[config.mk]
export PLATFORM = ihp-sg13g2
export DESIGN_NAME = mux_pipe_reg
export DESIGN_NICKNAME = d
export VERILOG_FILES = /design/src/rtl/mux_pipe_pkg.sv /design/src/rtl/mux_n.sv /design/src/rtl/mux_pipe_reg.sv
export SDC_FILE = /design/constraint.sdc
export NUM_CORES = 1
export LEC_CHECK = 0
export BUFFER_PORTS_ARGS = -buffer_cell sg13g2_buf_2
export CORE_ASPECT_RATIO = 1.5
export CORE_MARGIN = 18
export CORE_UTILIZATION = 57
export DETAILED_ROUTE_END_ITERATION = 16
export MAX_ROUTING_LAYER = Metal4
export PLACE_DENSITY = 0.85
export SLEW_MARGIN = 20
export SYNTH_ARGS = -nofsm -noshare
export SYNTH_HDL_FRONTEND = slang
export SYNTH_HIERARCHICAL = 1
export SYNTH_SLANG_ARGS = --single-unit
export TNS_END_PERCENT = 50
[constraint.sdc]
create_clock -name clk -period 5.5 [get_ports clk]
set_clock_uncertainty 0.1 [all_clocks]
set_input_delay 1.1 -clock clk [delete_from_list [all_inputs] [get_ports clk]]
set_output_delay 1.1 -clock clk [all_outputs]
set_load 0.03 [all_outputs]
[src/rtl/mux_pipe_pkg.sv]
// Shared definitions for registered pipeline-stage selectors.
// entry_t is the default-width entry record other stage blocks reuse.
package mux_pipe_pkg;
  localparam int          MAX_N_IN      = 16;
  localparam logic [31:0] DEF_RESET_VAL = 32'h0;
  localparam int          ENTRY_DATA_W  = 32;
  localparam int          ENTRY_SEL_W   = 4;

  typedef struct packed {
    logic [ENTRY_DATA_W-1:0] data;
    logic [ENTRY_SEL_W-1:0]  sel;
    logic                    err;
    logic                    valid;
  } entry_t;
endpackage

[src/rtl/mux_n.sv]
// Combinational N:1 channel selector; flags indices at or beyond N_IN.
module mux_n
  import mux_pipe_pkg::*;
#(
  parameter int                 DATA_W    = 32,
  parameter int                 N_IN      = 2,
  parameter int                 SEL_W     = 1,
  parameter logic [DATA_W-1:0]  RESET_VAL = DATA_W'(DEF_RESET_VAL)
) (
  input  logic [N_IN*DATA_W-1:0] in_data,
  input  logic [SEL_W-1:0]       sel,
  output logic [DATA_W-1:0]      data,
  output logic                   err
);
  // Loop compare keeps the part-select in range for any sel value.
  always_comb begin
    data = RESET_VAL;
    err  = 1'b1;
    for (int k = 0; k < N_IN; k++) begin
      if (sel == SEL_W'(k)) begin
        data = in_data[k*DATA_W +: DATA_W];
        err  = 1'b0;
      end
    end
  end
endmodule

[src/rtl/mux_pipe_reg.sv]
// Registered N:1 selector stage with valid/ready, 2-entry skid buffer,
// synchronous flush and out-of-range select flagging.
module mux_pipe_reg
  import mux_pipe_pkg::*;
#(
  parameter int                 DATA_W    = 32,
  parameter int                 N_IN      = 2,
  parameter logic [DATA_W-1:0]  RESET_VAL = DATA_W'(DEF_RESET_VAL),
  localparam int                SEL_W     = $clog2(N_IN)
) (
  input  logic                   clk,
  input  logic                   rst,
  input  logic [N_IN*DATA_W-1:0] in_data,
  input  logic [SEL_W-1:0]       sel,
  input  logic                   in_valid,
  output logic                   in_ready,
  input  logic                   flush,
  output logic [DATA_W-1:0]      out_data,
  output logic [SEL_W-1:0]       out_sel,
  output logic                   out_err,
  output logic                   out_valid,
  input  logic                   out_ready
);
  if (N_IN < 2 || N_IN > MAX_N_IN) begin : g_bad_n_in
    $error("mux_pipe_reg: N_IN out of range");
  end

  typedef struct packed {
    logic [DATA_W-1:0] data;
    logic [SEL_W-1:0]  sel;
    logic              err;
  } slot_t;

  slot_t             main_q, skid_q, new_e;
  logic              main_v, skid_v;
  logic [DATA_W-1:0] sel_data;
  logic              sel_err;
  logic              push, pop;

  mux_n #(
    .DATA_W   (DATA_W),
    .N_IN     (N_IN),
    .SEL_W    (SEL_W),
    .RESET_VAL(RESET_VAL)
  ) u_mux (
    .in_data(in_data),
    .sel    (sel),
    .data   (sel_data),
    .err    (sel_err)
  );

  assign new_e = '{data: sel_data, sel: sel, err: sel_err};
  assign push  = in_valid & in_ready;
  assign pop   = main_v & out_ready;

  // Skid is only ever filled while main is held, so skid_v implies main_v
  // and in_ready low, which rules out a push when skid drains into main.
  always_ff @(posedge clk or posedge rst) begin
    if (rst) begin
      main_v <= 1'b0;
      skid_v <= 1'b0;
      main_q <= '{data: RESET_VAL, sel: '0, err: 1'b0};
      skid_q <= '{data: RESET_VAL, sel: '0, err: 1'b0};
    end else if (flush) begin
      main_v <= 1'b0;
      skid_v <= 1'b0;
    end else if (pop) begin
      if (skid_v) begin
        main_q <= skid_q;
        skid_v <= 1'b0;
      end else if (push) begin
        main_q <= new_e;
      end else begin
        main_v <= 1'b0;
      end
    end else if (!main_v) begin
      if (push) begin
        main_q <= new_e;
        main_v <= 1'b1;
      end
    end else if (push) begin
      skid_q <= new_e;
      skid_v <= 1'b1;
    end
  end

  assign in_ready  = !skid_v;
  assign out_valid = main_v;
  assign out_data  = main_q.data;
  assign out_sel   = main_q.sel;
  assign out_err   = main_q.err;
endmodule

# Yosys cells after proc, flatten, opt, wreduce, memory -nomap -nowiden
# Index checks and enable logic that the tools add are counted.
[totals] word_cells=36 out_inout_bits=36 ff_bits=69 input_bits=70
[classes] muxes=15 bitwise_logic=4 n_eq_ne=3 n_reduce_logical=7
[ops] op="two-way mux 34 bit" n=4
[ops] op="two-way mux 32 bit" n=1
[ops] op="two-way mux 1 bit" n=10
[ops] op="inequality test 3 bit, second input constant" n=2
[ops] op="AND reduction 2 bit" n=3
[ops] op="nonzero test 3 bit" n=2
[ops] op="AND reduction 4 bit" n=1
[ops] op="bitwise AND 1 bit" n=2
[ops] op="inequality test 2 x 1 -> 1 bit, second input constant" n=1
[ops] op="inverter 1 bit" n=2
[ops] op="zero test 1 bit" n=1

# Longest topological paths before layout
# Gate-level depths: netlist of the first run.
[depth] depth_word=6 ltp_mapped=5 mapped_depth_nobuf=3

# Modules after synthesis
# Netlist of the first run, hierarchy kept.
[by_module_without_submodules] module="mux_pipe_reg" area_each_um2=5642.8 cells_per_inst=274 seq_area_each_um2=3429.2 instances=1
[by_module_without_submodules] module="mux_n" area_each_um2=780.2 cells_per_inst=38 seq_area_each_um2=0.0 instances=1

# Worst setup path after synthesis of the first run
# No wires, ideal clock.
[synth_timing] kind="in2reg" start="input out_ready" end="register skid_q[10] (netlist bit)" path_stages=5 n_path_buf=2 arrival_time_ns=1.667 slack_ns=3.611 t_required_ns=5.278 setup_ns=0.122 cell_sequence="nand2b_1 nor3_2 buf_4 buf_8 mux2_1"
[synth_between] elab_chain_len=3
[synth_lines] item="from (decl)" line="mux_pipe_reg.sv:22" text="input logic out_ready"
[synth_lines] item="bitwise AND 1 bit" line="mux_pipe_reg.sv:54" text="assign pop = main_v & out_ready;"
[synth_lines] item="inverter 1 bit (no line)"
[synth_lines] item="AND reduction 4 bit (no line)"
[synth_lines] item="to (signal assigned)" line="mux_pipe_reg.sv:63" text="skid_q <= '{data: RESET_VAL, sel: '0, err: 1'b0};"
[synth_lines] item="to (signal assigned)" line="mux_pipe_reg.sv:82" text="skid_q <= new_e;"
[synth_lines] item="to (decl)" line="mux_pipe_reg.sv:34" text="slot_t main_q, skid_q, new_e;"
# No other way between the ends.
# A chain may end at the register's enable or synchronous reset.

# Final worst setup path of the first run
[layout_timing] start="input out_ready" end="register skid_q[7] (netlist bit)"
# Same word-level chain as after synthesis.

==> reports/results.env, run 1 <==
VIOLATIONS='fanout limit'
SYNTHXORXNORAREAFRAC_PCT=0
SYNTH_COMPOUND_AREA_SHARE_PCT=8.19
CTS_CLOCK_PIN_SLEW_FOR_THE_WORST_SETUP_AND_HOLD_PATHS_NS=0.03
SYNTH_WARNINGS=4
FLOORPLAN.DIE.WIDTH_UM=123
CP_DATA_REQUIRED_TIME_NS=5.61
CORE_REGION_AREA_SQ_UM=11100
CTS-BUFFERS-INSERTED=17
SYNTHDISTINCTLIBCELLS=20
MAX_FREQ_MHz=463
CELL_INTERNAL_PWR_mW=1.17
START_UTIL_PCT=57.8
WORST_HOLD_PATH_TYPE='flip-flop to flip-flop'
RELSLEWSLACK_PCT=87.9
FLOW.AREA_GROWTH_FROM_SYNTHESIS_PCT=18.8
REPORT.FINAL.SLEW_VIOL_COUNT=0
METAL4ROUTEDLENGTH_UM=502
TAPS=0
WIRELENGTH_UM=12700
FINAL_CELL_MIX='105 x buf_2, 81 x inv_1, 70 x dfrbpq_1, 64 x mux2_1'
SYNTH_AREA_PER_CELL_SQ_UM=20.6
TOP_LEVEL_PORTS=106
MOSTFREQUENTLAYOUTCELL='buf_2'
IO_BUFFER_COUNT=105
ANTENNA_VIOLATIONS_BEFORE_REPAIR=0
SIMPLE_LOGIC_CELL_FRACTION_OF_THE_SYNTHESIZED_AREA_PCT=6.38
REMAINING_ANTENNA_VIOLATION_COUNT=0
NETS=518
ROUTE.LAYER.METAL2.WL_UM=7290
FINAL_LAYOUT_SIZE_SUFFIX_GT1_SHARE_PCT=28.1
GRT_START_MAX_NET_PINS=17
YOSYS-MUX-AREA-FRACTION_PCT=19.0
COMBINATIONAL_FAMILY_WITH_THE_MOST_AREA_AFTER_SYNTHESIS='multiplexers'
POWER.SHARE.CLOCK_PCT=24.7
VIAS_IN_THE_FIRST_GLOBAL_ROUTE=2951
LAYOUT_SETUP_WS_NS=3.34
CP_DATA_ARRIVAL_TIME_NS=2.27
SYNTH.CELL_AREA_SQ_UM=6420
DR_PASS1_ITERATIONS=4
FF2FF_PATH_DEPTH=5
POST_LAYOUT_MIN_PERIOD_NS=2.16
COMBINATIONAL_POWER_SHARE_PCT=15.5
GRT_SETUP_UNREPAIRED='no'
TOTAL_GRT_OVERFLOW=0
WORSTMARGINPINSLEW_NS=0.303
PLACE_HPWL_UM=10100
WORST-PATH-MAX-FANOUT=8
CTS_MAX_LEVEL=4
POSTCTSSETUPBUFFERS=0
GRT_PASS1_WL_UM=20200
FP.DIEH_UM=166
ANTENNA_CELLS=0
MAX-VDD-IR-DROP_mV=2.63
CTS_BUFFER_DEPTH=2
ROOT_BUFFER='buf_4'
FLOORPLAN.ROWS=34
FINAL-HOLD-VIOLATION-COUNT=0
CRIT_PATH_START_KIND='input pin'
SEQUENTIAL_AREA_SHARE_AFTER_SYNTHESIS_PCT=53.4
DRC=0
NUMBER_OF_SYNTHESIZED_REGISTER_BITS=70
SETUP_CRIT_PATH_KIND='input pin to flip-flop'
SWITCHING_SHARE_PCT=20.4
HOLD_BUFS_AT_CTS=0
SYNTH.NET_COUNT=382
WL_METAL3_UM=4860
INITIALDRTVIOLATIONCOUNT=170
GP_ROUTABILITY_CONGESTION=0.651
TOTAL_DIE_AREA_SQ_UM=20400
WORST_SLACK_PLACED_NS=2.99
LAYOUT.FILLER_CELLS=503
VIA_PER_INST=6.07
P_LEAK_nW=273
SYNTH_CELLS=312
TOTALNEGATIVESETUPSLACK_NS=0
SETUP-VIOLATIONS-FINAL=0
CTS.REPAIR.RESIZED=0
DR_TOTAL_VIAS=2769
CRITPATHCAPTURETYPE='flip-flop'
SEQ_POWER_SHARE_PCT=59.8
POWERDENSITY_nW_PER_UM2=193
FANOUT_VIOLATIONS=1
SWITCHING_POWER_mW=0.300
WL_PER_CELL_UM=27.8
RUN_STATUS='complete, but fails checks'
TIMING.FINAL.CRIT_SHARE_PCT=39.3
CTS_TREE='built'
WORSTSKEWPAIRLATENCY_NS=0.33
HOLD_DEPTH=2
DRV_CAP=0
GRT_USE_TOTAL_PCT=12.2
TRITONCTS_NUM_SINKS=70
path summary, 6_finish.rpt:
kind / slack [ns] / start / end
setup / recovery: 3.34 / out_ready / skid_q[7]
hold / removal: 0.20 / out_data[30] / out_data[30]
setup reg to reg: 3.94 / out_valid / skid_q[7]
hold reg to reg: 0.20 / out_data[30] / out_data[30]
max in group asynchronous: 3.60 / rst / out_data[24]
min in group asynchronous: 1.02 / rst / out_data[1]
kinds of logic after synthesis:
group,Yosys count
other cells,1
simple gates,43
buf+inv,94
mux,67
compound gates,37
flops,70
registers in the layout (all words and copies together), names as in the netlist:
register / cells
out_err: 1
out_data: 32
skid_q: 34
skid_v: 1
out_sel: 1
out_valid: 1
synth_stat cells:
cell	count	area (sq um)
a21oi_1	1	9.07
a221oi_1	35	508
buf_1	8	58.1
buf_16	4	181
buf_2	2	18.1
buf_4	3	43.5
buf_8	6	142
dfrbpq_1	70	3430
inv_1	71	386
mux2_1	64	1160
mux2_2	3	59.9
nand2_1	2	14.5
nand2b_1	2	18.1
nand2b_2	1	14.5
nand3b_1	1	12.7
nor2b_1	1	9.07
nor3_1	34	308
nor3_2	2	32.7
o21ai_1	1	9.07
tielo	1	7.26
critical path, cell delays in order:
cell	delay, ns
buf_2	0.08
nand2b_1	0.12
nor3_2	0.27
buf_1	0.23
buf_1	0.26
mux2_1	0.21
final cells by class:
cell class,count,area (sq um),share of cell area [%]
inverters,71,386,5.06
tie cells,1,7.26,0.0951
multi-input cells,147,2160,28.3
repair buffers,140,1210,15.8
flip-flops and latches,70,3430,44.9
clock inverters,10,54.4,0.713
clock buffers,17,392,5.13
power by group through the flow:
stage	registers [mW]	clock network [mW]	logic (mW)
6_report	0.880	0.363	0.229
5_1_grt	0.889	0.390	0.249
4_1_cts	0.880	0.367	0.231
3_5_place_dp	0.885	0	0.230
3_3_place_gp	0.881	0	0.222
2_1_floorplan	0.921	0	0.112
through the flow:
stage | instances | utilization, % | power (mW) | area (sq um) | hold WS (ns)
after floorplan | 312 | - | 1.03 | 6420 | 0.200
after global placement | 429 | 64.7 | 1.10 | 7190 | 0.191
after detailed placement | 429 | 64.7 | 1.12 | 7190 | 0.195
after CTS | 456 | 68.7 | 1.48 | 7630 | 0.205
after global routing | 456 | 68.7 | 1.53 | 7630 | 0.213
final | 456 | 68.7 | 1.47 | 7630 | 0.201
per-layer routing:
layer | track usage (%) | share of wire [%]
Metal5 | - | 0
Metal3 | 11.9 | 38
Metal4 | 0.0910 | 4.0
Metal2 | 24.9 | 58
(Power assumes the default switching activity.)
==> run 2: changes to the inputs <==
Settings changed: CORE_UTILIZATION 57 to 48, PLACE_DENSITY 0.85 to 0.76.
Clock period 5.5 ns to 1.8 ns, I/O delays scaled along.
==> reports/results.env, run 2 (synthesis gave the netlist of run 1 again) <==
RUN_STATUS='complete, but fails checks'
VIOLATIONS='fanout limit'
GRT_USE_TOTAL_PCT=11.2  # -1.0 points
CTS_MAX_LEVEL=4  # unchanged
FINAL_CELL_AREA_SQ_UM=8080  # +5.9%
COMBINATIONAL_POWER_SHARE_PCT=13.4  # -2.1 points
SWITCHING_POWER_mW=1.03  # +240%
VIA_PER_INST=5.94  # -2.2%
GRT_SETUP_UNREPAIRED='no'
CTS_CLOCK_PIN_SLEW_FOR_THE_WORST_SETUP_AND_HOLD_PATHS_NS=0.03  # about the same
FLOORPLAN.DIE.WIDTH_UM=130  # +6.3%
GRT_START_MAX_NET_PINS=17  # unchanged
WORSTSKEWPAIRLATENCY_NS=0.29  # -0.04 ns
GRT_PASS1_WL_UM=20300  # +0.71%
HOLD-WORST-SLACK_NS=0.130  # -0.0716 ns
LAYOUT.FILLER_CELLS=665  # +32%
CRITPATHCAPTURETYPE='flip-flop'
VIAS_IN_THE_FIRST_GLOBAL_ROUTE=2975  # +0.81%
CP_DATA_ARRIVAL_TIME_NS=1.50  # -0.77 ns
CELL_AREA_REPORTED_AFTER_DETAILED_PLACEMENT_SQ_UM=7280  # +1.3%
ANTENNA_VIOLATIONS_BEFORE_REPAIR=0  # unchanged
INITIALDRTVIOLATIONCOUNT=125  # -26%
P_LEAK_nW=379  # +39%
WL_PER_CELL_UM=28.1  # +1.2%
DRV_CAP=0  # unchanged
DR_PASS1_ITERATIONS=4  # unchanged
POST_LAYOUT_MIN_PERIOD_NS=1.46
FINAL_LAYOUT_SIZE_SUFFIX_GT1_SHARE_PCT=29.8  # +1.8 points
MAX_FFS_PER_REGISTER=34  # unchanged
TOP_LEVEL_PORTS=106  # unchanged
MOSTFREQUENTLAYOUTCELL='buf_2'
FLOORPLAN.ROWS=37  # +8.8%
HOLD_BUFS_AT_CTS=0  # unchanged
TOTAL_DIE_AREA_SQ_UM=23200  # +14%
CP_DATA_REQUIRED_TIME_NS=1.84  # -3.77 ns
TOTALNEGATIVESETUPSLACK_NS=0  # unchanged
TOTAL_GRT_OVERFLOW=0  # unchanged
DRC=0  # unchanged
FINAL-HOLD-VIOLATION-COUNT=0  # unchanged
CELL_INTERNAL_PWR_mW=4.24  # +260%
CORE_REGION_AREA_SQ_UM=13200  # +18%
POSTCTSSETUPBUFFERS=0  # unchanged
MAX_FREQ_MHz=686
NETS=528  # +1.9%
POST-ROUTE-UTIL_PCT=61.4  # -7.3 points
WORSTMARGINPINSLEW_NS=0.498  # +0.194 ns
FANOUT_VIOLATIONS=1  # unchanged
DR_TOTAL_VIAS=2767  # -0.072%
ROOT_BUFFER='buf_8'
POWERDENSITY_nW_PER_UM2=653  # +240%
PLACE_HPWL_UM=10500  # +4.3%
POWER.TOTAL_mW=5.28  # +260%
GP_ROUTABILITY_CONGESTION=0.681  # +4.7%
REPORT.FINAL.SLEW_VIOL_COUNT=0  # unchanged
SWITCHING_SHARE_PCT=19.6  # -0.83 points
WIRELENGTH_UM=13100  # +3.5%
FINAL_CELL_MIX='115 x buf_2, 80 x inv_1, 70 x dfrbpq_1, 64 x mux2_1'
SEQ_POWER_SHARE_PCT=51.0  # -8.8 points
FLOW.AREA_GROWTH_FROM_SYNTHESIS_PCT=25.8
ANTENNA_CELLS=0  # unchanged
FP.DIEH_UM=178  # +7.0%
SETUP-VIOLATIONS-FINAL=0  # unchanged
SETUP_CRIT_PATH_KIND='flip-flop to flip-flop'
TIMING.FINAL.CRIT_SHARE_PCT=80.9
WORST-PATH-MAX-FANOUT=8  # unchanged
CRIT_PATH_START_KIND='flip-flop'
TRITONCTS_NUM_SINKS=70  # unchanged
POWER.SHARE.CLOCK_PCT=35.6  # +11 points
CTS.REPAIR.RESIZED=0  # unchanged
IO_BUFFER_COUNT=105  # unchanged
RELSLEWSLACK_PCT=80.2  # -7.7 points
CTS-BUFFERS-INSERTED=17  # unchanged
WORST_HOLD_PATH_TYPE='input pin to flip-flop'
REMAINING_ANTENNA_VIOLATION_COUNT=0  # unchanged
TAPS=0  # unchanged
MAX-VDD-IR-DROP_mV=11.9  # +350%
REGISTERS.TOP_BY_FF_COUNT='skid_q'
START_UTIL_PCT=48.8  # -9.0 points
CTS_TREE='built'
CTS_BUFFER_DEPTH=2  # unchanged
run 2: cell types whose count changed in the layout (fill, tap and decap cells not counted):
cell,change
inv_2,+1
buf_2,+10
buf_4,-1
buf_8,-15
buf_16,+16
inv_1,-1
run 2: metrics by stage:
step	worst slack (ns)	cells
final	0.343	466
after floorplan	0.525	312
after detailed placement	0.226	439
after global routing	0.237	466
after global placement	0.277	439
after CTS	0.394	466
run 2: worst max-delay path, cell delays in order, from the launching register on:
cell and delay, ns:
dfrbpq_1 0.25, mux2_2 0.14, nand3b_1 0.42, buf_2 0.24, a221oi_1 0.16
run 2: area by class of cell:
type	instances	area [sq um]	share of cell area (%)
timing repair buffer	150	1300	16.0
sequential	70	3430	42.4
multi-input combinational	147	2160	26.7
tie	1	7.26	0.0898
inverter	71	388	4.80
clock buffer	17	749	9.27
clock inverter	10	54.4	0.673
run 2: power groups by stage:
stage          combinational [mW]  sequential [mW]  clock [mW]
2_1_floorplan               0.342             2.81           0
3_3_place_gp                0.695             2.70           0
3_5_place_dp                0.713             2.71           0
4_1_cts                     0.718             2.69        1.91
5_1_grt                     0.771             2.72        1.97
6_report                    0.709             2.69        1.88
run 2: path summary, 6_finish.rpt:
check,cells after the start,endpoint,slack [ns],startpoint
min in group asynchronous,2,out_data[3],0.19,rst
hold reg to reg,2,out_data[20],0.20,out_data[20]
setup / recovery,4,out_sel,0.34,out_valid
max in group asynchronous,4,out_data[31],0.95,rst
setup reg to reg,4,out_sel,0.34,out_valid
hold / removal,2,out_valid,0.13,flush
run 2: routing by layer:
metal   GRT usage, %  routed length, um  vias up
Metal3          10.3               4900       59
Metal4             0                244        0
Metal5             -                  0        -
Metal2          23.7               7950     1279
Metal1             -                  -     1429
==> run 3: changes to the inputs <==
Clock period 1.8 ns to 1.3 ns, I/O delays scaled along.
==> reports/results.env, run 3 (synthesis gave the netlist of run 1 again) <==
RUN_STATUS='complete, but fails checks'
VIOLATIONS='fanout limit'
POSTCTSSETUPBUFFERS=0  # unchanged
WIRELENGTH_UM=13300  # +1.4%
FINAL-HOLD-VIOLATION-COUNT=0  # unchanged
SWITCHING_SHARE_PCT=19.6  # about the same
FANOUT_VIOLATIONS=1  # unchanged
WORSTMARGINPINSLEW_NS=0.264  # -0.234 ns
REMAINING_ANTENNA_VIOLATION_COUNT=0  # unchanged
TIMING.FINAL.CRIT_SHARE_PCT=89.8  # +8.8 points
CELL_AREA_REPORTED_AFTER_DETAILED_PLACEMENT_SQ_UM=7420  # +1.9%
TOTAL_GRT_OVERFLOW=0  # unchanged
FINAL_CELL_AREA_SQ_UM=8220  # +1.7%
START_UTIL_PCT=48.8  # unchanged
GRT_START_MAX_NET_PINS=17  # unchanged
GRT_PASS1_WL_UM=20500  # +0.89%
WORSTSKEWPAIRLATENCY_NS=0.29  # about the same
WORST-PATH-MAX-FANOUT=8  # unchanged
FF2FF_PATH_DEPTH=4  # unchanged
CTS_MAX_LEVEL=4  # unchanged
MAX-VDD-IR-DROP_mV=8.24  # -31%
RR_STARTPOINT='out_valid'
CTS.REPAIR.RESIZED=0  # unchanged
CRIT_PATH_START_KIND='flip-flop'
RELSLEWSLACK_PCT=89.5  # +9.3 points
STARTPOINT='out_valid'
PLACE_HPWL_UM=10300  # -1.7%
FIN_CELLS=467  # +0.21%
HOLD_BUFS_AT_CTS=0  # unchanged
CP_DATA_ARRIVAL_TIME_NS=1.23  # -0.27 ns
FLOORPLAN.ROWS=37  # unchanged
VIAS_IN_THE_FIRST_GLOBAL_ROUTE=2962  # -0.44%
GRT_USE_TOTAL_PCT=11.5  # +0.31 points
CELL_INTERNAL_PWR_mW=5.89  # +39%
GRT_SETUP_UNREPAIRED='no'
SEQ_POWER_SHARE_PCT=50.8  # -0.2 points
DRV_CAP=0  # unchanged
CTS_BUFFER_DEPTH=2  # unchanged
TOP_LEVEL_PORTS=106  # unchanged
POST_LAYOUT_MIN_PERIOD_NS=1.17  # -0.290 ns
CTS_TREE='built'
R2R_END='out_data[19]'
MAX_FFS_PER_REGISTER=34  # unchanged
INITIALDRTVIOLATIONCOUNT=191  # +53%
FINAL_CELL_MIX='114 x buf_2, 80 x inv_1, 70 x dfrbpq_1, 64 x mux2_1, 35 x a221oi_1'
SETUP_CRIT_PATH_KIND='flip-flop to flip-flop'
ANTENNA_VIOLATIONS_BEFORE_REPAIR=0  # unchanged
FP.DIEH_UM=178  # unchanged
DR_TOTAL_VIAS=2835  # +2.5%
FLOORPLAN.DIE.WIDTH_UM=130  # unchanged
FLOW.AREA_GROWTH_FROM_SYNTHESIS_PCT=28.0
CTS_CLOCK_PIN_SLEW_FOR_THE_WORST_SETUP_AND_HOLD_PATHS_NS=0.03  # about the same
CRITPATHCAPTURETYPE='flip-flop'
TOTAL_DIE_AREA_SQ_UM=23200  # unchanged
REPORT.FINAL.SLEW_VIOL_COUNT=0  # unchanged
TRITONCTS_NUM_SINKS=70  # unchanged
POWERDENSITY_nW_PER_UM2=891  # +37%
POWER.SHARE.CLOCK_PCT=35.5  # about the same
IO_BUFFER_COUNT=105  # unchanged
CORE_REGION_AREA_SQ_UM=13200  # unchanged
P_LEAK_nW=375  # -1.2%
DR_PASS1_ITERATIONS=4  # unchanged
VIA_PER_INST=6.07  # +2.2%
ANTENNA_CELLS=0  # unchanged
NETS=529  # +0.19%
DRC=0  # unchanged
COMBINATIONAL_POWER_SHARE_PCT=13.7  # +0.3 points
SWITCHING_POWER_mW=1.44  # +39%
CP_DATA_REQUIRED_TIME_NS=1.36  # -0.48 ns
MAX_FREQ_MHz=857  # +25%
TOTALNEGATIVESETUPSLACK_NS=0  # unchanged
PLACED_CELLS=440  # +0.23%
REGISTERS.TOP_BY_FF_COUNT='skid_q'
SETUP-VIOLATIONS-FINAL=0  # unchanged
ENDPOINT_OF_THE_MOST_CRITICAL_SETUP_PATH='out_data[19]'
CTS-BUFFERS-INSERTED=17  # unchanged
MOSTFREQUENTLAYOUTCELL='buf_2'
GP_ROUTABILITY_CONGESTION=0.681  # about the same
FINAL_LAYOUT_SIZE_SUFFIX_GT1_SHARE_PCT=31.9  # +2.1 points
WL_PER_CELL_UM=28.4  # +1.2%
ROOT_BUFFER='buf_8'
WORST_HOLD_PATH_TYPE='input pin to flip-flop'
TAPS=0  # unchanged
WORST-R2R-SETUP-SLACK_NS=0.13  # -0.21 ns
-- run 3: changes by cell type in the layout (fill, tap and decap cells not counted), sizes merged --
cell  change
buf       +1
-- run 3: final cells by class --
type                            instances  area, sq um
Inverter                               71          388
Clock buffer                           17          749
Sequential cell                        70         3430
Tie cell                                1         7.26
Clock inverter                         10         54.4
Timing Repair Buffer                  151         1440
Fill cell                             653         4940
Multi-Input combinational cell        147         2160
-- run 3: routing by layer --
metal | vias to the layer above | GRT usage [%] | wire [um]
Metal1 | 1438 | - | -
Metal2 | 1311 | 23.8 | 7700
Metal3 | 86 | 10.7 | 5040
Metal4 | 0 | 0.478 | 540
Metal5 | - | - | 0
-- run 3: metrics by stage --
step	util [%]	hold slack (ns)	power (mW)	worst slack, ns
2_1_floorplan	-	0.200	4.36	0.125
3_3_place_gp	56.3	0.189	4.70	0.0697
3_5_place_dp	56.4	0.194	4.75	0.0575
4_1_cts	62.5	0.0219	7.38	0.122
5_1_grt	62.5	0.0243	7.59	0.0298
6_report	62.5	0.0337	7.33	0.133
-- run 3: power by group through the flow --
stage               Combinational, mW  Sequential (mW)  Clock (mW)
finish                           1.00             3.72        2.60
detailed placement               1.00             3.75           0
global placement                0.971             3.73           0
global route                     1.09             3.76        2.74
CTS                              1.01             3.73        2.64
floorplan                       0.474             3.89           0
-- run 3: worst min-delay path by stage --
stage            startpoint           end  slack, ns  cells past startpoint
4_1_cts               flush     out_valid       0.02                      2
2_1_floorplan    skid_q[10]    skid_q[10]       0.20                      1
5_1_grt               flush     out_valid       0.02                      2
3_3_place_gp   out_data[30]  out_data[30]       0.19                      2
3_5_place_dp   out_data[10]  out_data[10]       0.19                      2
6_report              flush     out_valid       0.03                      2
-- run 3: critical path, stage by stage (launching register included) --
cell	delay, ns
dfrbpq_1	0.24
nand2_1	0.27
buf_1	0.17
nor3_1	0.18
a221oi_1	0.07
